[src/rtl/pc_gen_pkg.sv]
// pc_gen_pkg: shared priority/state encodings and target alignment helpers for pc_gen_param.
package pc_gen_pkg;
  typedef enum logic [1:0] {PRI_NONE = 2'd0, PRI_ID = 2'd1, PRI_EX = 2'd2, PRI_EXC = 2'd3} pri_t;
  typedef enum logic {ST_RUN = 1'b0, ST_PEND = 1'b1} state_t;
  localparam int MAX_W = 64;
  function automatic logic [MAX_W-1:0] align_tgt(input logic [MAX_W-1:0] t);
    return {t[MAX_W-1:2], 2'b00};
  endfunction
  function automatic logic misaligned(input logic [1:0] lo);
    return |lo;
  endfunction
endpackage

[src/rtl/pc_redirect_arb.sv]
// pc_redirect_arb: fixed-priority pick among exception, EX and ID redirect candidates.
module pc_redirect_arb
  import pc_gen_pkg::*;
#(
  parameter int ADDR_W = 32
) (
  input  logic              exc_v,
  input  logic [ADDR_W-1:0] exc_a,
  input  logic              ex_v,
  input  logic [ADDR_W-1:0] ex_a,
  input  logic              id_v,
  input  logic [ADDR_W-1:0] id_a,
  output logic [ADDR_W-1:0] win_a,
  output pri_t              win_pri
);
  always_comb begin
    win_pri = exc_v ? PRI_EXC : ex_v ? PRI_EX : id_v ? PRI_ID : PRI_NONE;
    win_a   = exc_v ? exc_a : ex_v ? ex_a : id_a;
  end
endmodule

[src/rtl/pc_gen_param.sv]
// pc_gen_param: next fetch PC selection with stall-safe pending redirects, exception vectoring and redirect counting.
module pc_gen_param
  import pc_gen_pkg::*;
#(
  parameter int          ADDR_W      = 32,
  parameter logic [31:0] RESET_PC    = 32'h0000_0000,
  parameter int          FETCH_INSNS = 1,
  parameter logic [31:0] EXC_BASE    = 32'h0000_0080,
  parameter int          EXC_CODE_W  = 4,
  parameter int          VEC_SHIFT   = 2,
  parameter int          CNT_W       = 16
) (
  input  logic                  clk,
  input  logic                  rst,
  input  logic                  stall_pc,
  input  logic                  jump_taken_predict,
  input  logic [ADDR_W-3:0]     jump_target_predict,
  input  logic                  id_advance,
  input  logic [ADDR_W-1:0]     cond_jump_addr_id,
  input  logic [ADDR_W-1:0]     pc_plus_1_id_r,
  input  logic                  cond_jump_predict_fail_ex,
  input  logic                  cond_jump_taken_ex,
  input  logic                  uncond_jump_predict_fail_id,
  input  logic [ADDR_W-1:0]     uncond_jump_addr_id,
  input  logic                  exc_req,
  input  logic [EXC_CODE_W-1:0] exc_code,
  output logic [ADDR_W-1:0]     pc,
  output logic [ADDR_W-1:0]     pc_plus_fetch,
  output logic                  pc_valid,
  output logic                  redirect_pending,
  output logic                  misalign_err,
  output logic [CNT_W-1:0]      redirect_cnt
);
  state_t state, state_n;
  pri_t pend_pri, pend_pri_n, win_pri;
  logic [ADDR_W-1:0] cond_addr_ex, pend_addr, pend_addr_n, pc_n, exc_a, ex_a, win_a, raw;
  logic apply, valid_r;
  assign exc_a = ADDR_W'(EXC_BASE) + (ADDR_W'(exc_code) << VEC_SHIFT);
  assign ex_a = cond_jump_taken_ex ? cond_addr_ex : pc_plus_1_id_r;
  assign pc_plus_fetch = pc + ADDR_W'(FETCH_INSNS * 4);
  assign pc_valid = valid_r && state == ST_RUN;
  assign redirect_pending = state == ST_PEND;
  pc_redirect_arb #(.ADDR_W(ADDR_W)) u_arb (
    .exc_v  (exc_req),
    .exc_a  (exc_a),
    .ex_v   (cond_jump_predict_fail_ex),
    .ex_a   (ex_a),
    .id_v   (uncond_jump_predict_fail_id),
    .id_a   (uncond_jump_addr_id),
    .win_a  (win_a),
    .win_pri(win_pri)
  );
  // Pending targets are kept unaligned so the misalign pulse fires when they are applied.
  always_comb begin
    state_n = state;
    pend_addr_n = pend_addr;
    pend_pri_n = pend_pri;
    apply = 1'b0;
    raw = win_a;
    pc_n = pc;
    if (exc_req) begin
      apply = 1'b1;
      pend_pri_n = PRI_NONE;
      state_n = ST_RUN;
    end else if (state == ST_RUN) begin
      if (!stall_pc) begin
        apply = win_pri != PRI_NONE;
        pc_n = jump_taken_predict ? {jump_target_predict, 2'b00} : pc_plus_fetch;
      end else if (win_pri != PRI_NONE) begin
        pend_addr_n = win_a;
        pend_pri_n = win_pri;
        state_n = ST_PEND;
      end
    end else if (!stall_pc) begin
      apply = 1'b1;
      raw = win_pri > pend_pri ? win_a : pend_addr;
      pend_pri_n = PRI_NONE;
      state_n = ST_RUN;
    end else if (win_pri != PRI_NONE && win_pri >= pend_pri) begin
      pend_addr_n = win_a;
      pend_pri_n = win_pri;
    end
    if (apply) pc_n = ADDR_W'(align_tgt(MAX_W'(raw)));
  end
  always_ff @(posedge clk) begin
    if (rst) begin
      state <= ST_RUN;
      pc <= ADDR_W'(RESET_PC);
      valid_r <= 1'b0;
      misalign_err <= 1'b0;
      redirect_cnt <= '0;
      cond_addr_ex <= '0;
      pend_addr <= '0;
      pend_pri <= PRI_NONE;
    end else begin
      state <= state_n;
      pc <= pc_n;
      valid_r <= 1'b1;
      misalign_err <= apply && misaligned(raw[1:0]);
      if (apply && !(&redirect_cnt)) redirect_cnt <= redirect_cnt + CNT_W'(1);
      if (id_advance) cond_addr_ex <= cond_jump_addr_id;
      pend_addr <= pend_addr_n;
      pend_pri <= pend_pri_n;
    end
  end
endmodule

[config.mk]
export PLATFORM = ihp-sg13g2
export DESIGN_NAME = pc_gen_param
export DESIGN_NICKNAME = d
export VERILOG_FILES = /design/src/rtl/pc_gen_pkg.sv /design/src/rtl/pc_redirect_arb.sv /design/src/rtl/pc_gen_param.sv
export SDC_FILE = /design/constraint.sdc
export NUM_CORES = 1
export LEC_CHECK = 0
export ABC_AREA = 0
export BUFFER_PORTS_ARGS = -buffer_cell sg13g2_buf_1
export CAP_MARGIN = 20
export CORE_MARGIN = 30
export CORE_UTILIZATION = 45
export DETAILED_ROUTE_END_ITERATION = 12
export PLACE_DENSITY = 0.7
export REMOVE_ABC_BUFFERS = 1
export SYNTH_ARGS = -nofsm -noshare
export SYNTH_HDL_FRONTEND = slang
export SYNTH_SLANG_ARGS = --single-unit
[constraint.sdc]
create_clock -name clk -period 2.2 [get_ports clk]
set_input_delay 0.33 -clock clk [delete_from_list [all_inputs] [get_ports clk]]
set_output_delay 0.33 -clock clk [all_outputs]
set_load 0.05 [all_outputs]
Word-level counts from Yosys, hierarchy flattened
Index checks and enable logic that the tools add are counted.
- register bits: 117
- bits of input ports: 139
- add/subtract/negate cells: 3
- $lt $le $gt $ge: 2
- eq/ne operators: 5
- mux-type cells: 34
- bitwise gates (word level): 3
- reduce and logical (&&, ||, !) cells: 16
- operator list (operator ; number):
    $mux W32 ; 17
    $add A32 B3 Y32 const B ; 1
    $add A16 B1 Y16 const B ; 1
    $reduce_and A16 Y1 ; 1
    $mux W2 ; 7
    $mux W1 ; 10
    $add A8 B6 Y9 const A ; 1
    $reduce_and A3 Y1 ; 3
    $ne A2 B1 Y1 const B ; 4
    $reduce_bool A2 Y1 ; 3
    $reduce_or A2 Y1 ; 3
    $logic_and A1 B1 Y1 ; 4
    $reduce_and A4 Y1 ; 1
    $ne A3 B2 Y1 const B ; 1
    $not A1 Y1 ; 3
    $ge A2 B2 Y1 ; 1
    $gt A2 B2 Y1 ; 1
    $logic_not A1 Y1 ; 1

Depth between registers and ports, before layout
Gate-level depths: netlist of the first run.
- depth after elaboration: 10
- depth in mapped cells: 9
- depth with buffers taken out: 6

By module
Synthesis of the first run repeated with hierarchy kept, for this count alone.
- cells, all modules: 857
- area, all modules: 13890.8 µm²
- by module, submodules not included (module ; times used ; cells an instance ; area an instance (µm²)):
    pc_gen_param ; 1 ; 782 ; 12455.6
    pc_redirect_arb ; 1 ; 75 ; 1435.2

Worst setup path before layout of the first run
OpenSTA, ideal clock, no wires.
- path type: reg2out
- start point: register pc[2]
- end point: output pc_plus_fetch[19]
- arrival: 1420 ps
- data required time: 1870 ps
- setup slack: 450 ps
- cell stages (with the launch flop): 8
- path buffers: 3
- path through: dfrbpq_1 > buf_8 > nand4_1 > buf_4 > nor3_2 > buf_8 > nand3_1 > xnor2_1
- word-level cells in the longest chain between the ends: 1
- ends and longest elaborated chain (item ; line ; source):
    start, declared ; pc_gen_param.sv:27 ; output logic [ADDR_W-1:0] pc,
    start signal, assigned ; pc_gen_param.sv:88 ; pc <= ADDR_W'(RESET_PC);
    start signal, assigned ; pc_gen_param.sv:97 ; pc <= pc_n;
    $add A32 B3 Y32 ; pc_gen_param.sv:40 ; assign pc_plus_fetch = pc + ADDR_W'(FETCH_INSNS * 4);
    end, declared ; pc_gen_param.sv:28 ; output logic [ADDR_W-1:0] pc_plus_fetch,
No other way between the ends.

Final worst setup path of the first run
- start point: register pc[15]
- end point: output pc_plus_fetch[31]
The elaborated chain is that of the path after synthesis.

==> impl_results.md, run 1 <==
* Top delay family on crit path: simple AND/OR/NAND/NOR gates
* Post-Syn Instances at 915
* Initial antenna violation count at 0
* Crit start category: flop
* Logic gate share of total power at under 10%
* I/O Buffers at 221
* Peak supply drop at 8.00 mV
* CP Capture Type: output port
* Worst path most repeated cell: nand4_1
* WP data required at 1870 ps
* CTS tree: done
* Die width at ~230 um
* Mean post-synth cell area at 14.6 um^2
* Seq/Total Area, Yosys at 42.9%
* CP max stage delay at 250 ps
* Vias per cell at 5.67
* Synth unique cells at 34
* Failing checks: max-fanout violations
* Leakage power at 823 nW
* Highest Clock Rate at 485 MHz
* P_sw at 1.34 mW
* Slowest CP cell: nor4_2
* Area Growth Syn to Fin at 30.5%
* Crit path max fanout at 6
* DR WL/cell at about 28 um
* Metal4 usage at 0.241%
* Status: finished, violations left
* Post-DP Area at 15800 um^2
* Most common cell after layout, fill and taps aside: buf_1
* Ant diodes at 0
* Final min period at around 2100 ps
* Switching share of power at 20.0%
* Cell Chain, Critical Path: nand4_1 > nor4_2 > nand4_1 > nor2_1 > xnor2_1 > inv_1 > buf_2
* IO Pins at 222
* Final Hold Viols at 0
* WP data arrival at 1730 ps
* Via count at 7587
* # Taps at 0
* Final GP Congestion at 0.575
* Pin count of the biggest net entering global routing at 17
* Fin util at 59.7%
* Metal2 usage at 23.1%
* Final HPWL DP at 31100 um
* Post-route ant nets at 0
* Max Cap Viol at 0
* Gr usage total at 9.25%
* Mapped cell area at 13400 um^2
* Vias in the first global route at a little under 8000
* DRC Markers at 0
* Total congestion overflow at 0
* CTS Buf Count at 49
* Clk Latency, worst-skew pair at 370 ps
* Final-layout fill cell count at 1630
* GRT busiest layer: Metal2
* Yosys reg bits at ~120
* DRT Pass-1 Iters at 4
* Core area at 29200 um^2
* Synth warnings at 1
* Initial core utilization at 45.7%
* CP Launch Point: pc[15]$_SDFFE_PP0P_
* Number of core rows at 45
* Clock Path Buffers at 3
* Final period util at a little over nine tenths
* Worst r2r src: redirect_pending$_SDFF_PP0_
* Min-delay src: cond_jump_addr_id[16]
* CP Buf/Inv Count at 2
* First-pass GRT wire length at 56100 um
* Worst-Margin Slew at between 300 and 400 ps
* Die height at 232 um
* Kind of critical path: flop to output port
* Power share of the sequential group at 45.3%
* Clk sink count at around 120
* Most frequent cells in the layout: buf_1 (320), a21oi_1 (159), tiehi (117)
* Hold_ws at 132 ps
* Headroom to the max-slew limit at 84.1%
* Max-fanout violation count at 1
* P per Cell Area at around 380 nW/um^2
* Metal3 usage at 14.6%
* Final net count at 1469
* Clk pwr share at 45.6%
* Final setup vio count at 0
* Die area at 54000 um^2
* Clk root buf: buf_8
* Clock skew at 5.67 ps
* Pwr Total at 6.69 mW
* CTS clk-pin slew, worst paths at approximately 20 ps
* Total Wirelength at 38100 um
* H-tree level count at 5
* Int Power at 5.36 mW
* Share of cells above drive strength 1 at 5.15%
* Post-Layout Inst Area at between 15000 and 20000 um^2
* Slew Viols, Final at 0
* DR iter-0 viols at 420
* Worst hold path class: primary input to flop
[per-stage QoR]
| stage | TNS, ps | worst slack [ps] | std cells |
|---|---|---|---|
| after CTS | 0 | 8.33 | 1336 |
| after detailed placement | 0 | 348 | 1273 |
| after floorplan | 0 | 219 | 951 |
| after global routing | -11.6 | -11.6 | 1339 |
| after global placement | 0 | 383 | 1273 |
| final | 0 | 137 | 1339 |
[worst reg2reg max path: cells and delay by family (launching register included)]
family,cells,stage delay (ps)
simple gates,3,430
buf+inv,2,320
compound gates,2,270
flops,1,220
mux,1,180
[synthesized netlist by cell type (all sizes together)]
cell type | count | area [um^2]
o21ai | 102 | 925
a221oi | 11 | 160
xor2 | 13 | 189
buf | 80 | 722
a21o | 4 | 50.8
nand2 | 113 | 824
and3 | 6 | 76.2
nand2b | 58 | 526
or3 | 4 | 50.8
nor4 | 6 | 87.1
xnor2 | 26 | 377
a22oi | 4 | 43.4
inv | 32 | 176
nor2b | 20 | 181
nor2 | 45 | 334
and4 | 6 | 87.1
dfrbpq | 117 | 5730
a21oi | 160 | 1460
or2 | 5 | 45.4
nor3 | 19 | 194
nand3 | 26 | 236
nand4 | 13 | 142
tiehi | 1 | 7.26
and2 | 6 | 54.4
mux2 | 38 | 689
[what timing repair did]
item / 4_1_cts / 5_1_grt
pin swaps: 3 / 3
gates resized for setup: 0 / 8
setup buffers: 3 / 3
endpoints found under the setup margin: 2 / 6
hold buffers: 0 / 0
[cell families after synthesis]
kind of cell	synth area share, %
and+or+nand+nor	21.2
AOI/OAI and AO/OA	19.7
DFF	42.9
buffers and inverters	6.72
xor gates and xnor gates	4.24
muxes	5.16
other	0.0543
[state kept, by name, indices dropped and copies added, names as in the netlist]
register          count
cond_addr_ex         32
misalign_err          1
pc                   32
pend_addr            32
pend_pri              2
redirect_cnt         16
redirect_pending      1
valid_r               1
[layer usage]
metal,routed length (um),part of all wire (%)
Metal5,39,0.10
Metal3,16600,43
Metal2,19900,52
Metal4,1560,4.1
[final cells by class]
cell class	instances	area [um^2]	share of cell area, %
multi-input combinational	685	6730	38.6
sequential	117	5740	32.9
timing repair buffer	328	2400	13.7
clock buffer	49	1500	8.62
tie	117	849	4.87
inverter	32	176	1.01
clock inverter	11	59.9	0.343
[power groups by stage]
stage                     Sequential [mW]  Combinational, mW  Clock [mW]
after floorplan                      3.10              0.291           0
after global placement               3.05              0.597           0
after detailed placement             3.05              0.601           0
after CTS                            3.03              0.605        3.07
after global routing                 3.04              0.673        3.18
final                                3.03              0.608        3.05
[final timing paths]
kind,cells after the start,endpoint,slack [ps]
setup / recovery,7,pc_plus_fetch[31],140
hold / removal,3,cond_addr_ex[16]$_SDFFE_PP0P_,130
setup reg to reg,8,pc[8]$_SDFFE_PP0P_,660
hold reg to reg,1,pc[0]$_SDFFE_PP0P_,280
Note: power is estimated with default switching activity, not from simulation.
==> run 2, diff against run 1 <==
==> constraint.sdc (replaced) <==
create_clock -name clk -period 2.2 [get_ports clk]
set_input_delay 0.22 -clock clk [delete_from_list [all_inputs] [get_ports clk]]
set_output_delay 0.22 -clock clk [all_outputs]
set_load 0.05 [all_outputs]
==> impl_results.md, run 2 (synthesized netlist as in run 1, its figures left out) <==
* Status: finished, violations left
* Failing checks: max-fanout violations
* Worst hold path class: primary input to flop
* Share of cells above drive strength 1 at under 10%
* Die width at 232 um
* Vias per cell at between 5 and 6
* Initial antenna violation count at 0
* Final Hold Viols at 0
* Headroom to the max-slew limit at 82.9%
* WP data arrival at 1900 ps
* Max-fanout violation count at 1
* Ant diodes at 0
* DRT Pass-1 Iters at 4
* Worst-Margin Slew at about 430 ps
* Crit start category: flop
* Final min period at 2120 ps
* DR WL/cell at roughly 29 um
* Gr usage total at 9.30%
* Clock Path Buffers at 3
* Leakage power at 821 nW
* IO Pins at 222
* Clk sink count at 117
* Reg2reg setup slack at ~600 ps
* Final GP Congestion at roughly 0.57
* Vias in the first global route at between 7000 and 8000
* Post-route ant nets at 0
* CTS tree: done
* CTS clk-pin slew, worst paths at 20 ps
* Logic gate share of total power at under 10%
* Switching share of power at 19.7%
* FF+latch area at 5730 um^2
* I/O Buffers at 221
* Final period util at 96.3%
* Total Wirelength at 38300 um
* RSZ-0062 raised after global routing: true
* RR Endpoint: pc[31]$_SDFFE_PP0P_
* CP Capture Type: output port
* Clk pwr share at 45.4%
* Number of core rows at 45
* WP data required at about 2000 ps
* Core area at 29200 um^2
* Highest Clock Rate at 472 MHz
* Final setup vio count at 0
* Crit path max fanout at 7
* Hold Path Stages at 3
* Area Growth Syn to Fin at 30.2%
* Kind of critical path: flop to output port
* First-pass GRT wire length at 56500 um
* DRC Markers at 0
* Pin count of the biggest net entering global routing at 17
* Clock skew at 5.47 ps
* Min-delay src: cond_jump_addr_id[1]
* Initial core utilization at 45.7%
* Fin util at 59.5%
* Peak supply drop at 7.62 mV
* Max Cap Viol at 0
* Slew Viols, Final at 0
* Power share of the sequential group at 45.5%
* Worst Hold End: cond_addr_ex[1]$_SDFFE_PP0P_
* Reg2Reg Depth at 7
* Pwr Total at about 6.7 mW
* Most frequent cells in the layout: buf_1 (314), a21oi_1 (159), dfrbpq_1 (117), tiehi (117), nand2_1 (112)
* Final net count at 1463
* P per Cell Area at around 380 nW/um^2
* H-tree level count at 5
* DR iter-0 viols at 417
* Die height at 232 um
* Final HPWL DP at 31600 um
* CTS Buf Count at 49
* Die area at 54000 um^2
* Multi-input combinational cell area at 6730 um^2
* Final-layout fill cell count at around 1700
* Int Power at 5.35 mW
* Post-cts gate resize count at 0
* Total congestion overflow at 0
* Largest registers: cond_addr_ex (32), pc (32), pend_addr (32)
* Hold_ws at 27.2 ps
* # Taps at 0
* Via count at around 7500
* Worst r2r src: redirect_pending$_SDFF_PP0_
* P_sw at 1.32 mW
* Clk root buf: buf_8
* Most common cell after layout, fill and taps aside: buf_1
* Clk Latency, worst-skew pair at ~360 ps
==> run 2: changes by cell type in the layout (fill, tap and decap cells not counted) <==
cell      previous run  this run
dfrbpq_2             2         0
dfrbpq_1           115       117
buf_1              320       314
==> run 2: area by class of cell <==
cell class	count	share of cell area (%)
timing repair buffer	322	13.5
inverter	32	1.01
sequential	117	32.9
clock inverter	11	0.344
clock buffer	49	8.64
tie	117	4.88
multi-input combinational	685	38.7
==> run 2: worst max path at each step <==
| stage | startpoint | to |
|---|---|---|
| after global placement | pc[16]$_SDFFE_PP0P_ | pc_plus_fetch[31] |
| after floorplan | pc[2]$_SDFFE_PP0P_ | pc[23]$_SDFFE_PP0P_ |
| after global routing | pc[2]$_SDFFE_PP0P_ | pc_plus_fetch[31] |
| after detailed placement | cond_jump_predict_fail_ex | pc[23]$_SDFFE_PP0P_ |
| after CTS | pc[7]$_SDFFE_PP0P_ | pc_plus_fetch[23] |
| final | pc[2]$_SDFFE_PP0P_ | pc_plus_fetch[31] |
==> run 2: what timing repair did <==
item,in CTS,in global routing
setup endpoints to repair,0,7
hold buffers,0,0
setup buffers,0,4
==> run 2: power groups by stage <==
stage	registers, mW	clock network, mW	logic (mW)
3_3_place_gp	3.05	0	0.596
4_1_cts	3.03	3.05	0.604
2_1_floorplan	3.10	0	0.291
5_1_grt	3.04	3.16	0.670
6_report	3.04	3.03	0.608
3_5_place_dp	3.06	0	0.600
==> run 2: stage by stage <==
step                      std cells  setup TNS [ps]  area, um^2  worst slack, ps
after floorplan                 951               0       13500              230
after global placement         1269               0       15800              501
after detailed placement       1269               0       15800              451
after CTS                      1329               0       17400             53.9
after global routing           1333           -66.5       17400            -66.5
final                          1333               0       17400             82.4
==> run 2: metal layers <==
layer	vias to the layer above	wire [um]	track usage, %
Metal5	-	0	0
Metal4	0	1100	0
Metal3	172	16800	14.6
Metal2	3411	20400	23.5
Metal1	3944	-	-
==> run 2: worst max-delay path, stage by stage (launching register included) <==
cell and delay [ps]:
dfrbpq_1 260, nand4_1 220, buf_2 170, nor2_2 150
nand4_1 220, nor2_1 120, xnor2_1 120, inv_1 80
buf_1 190
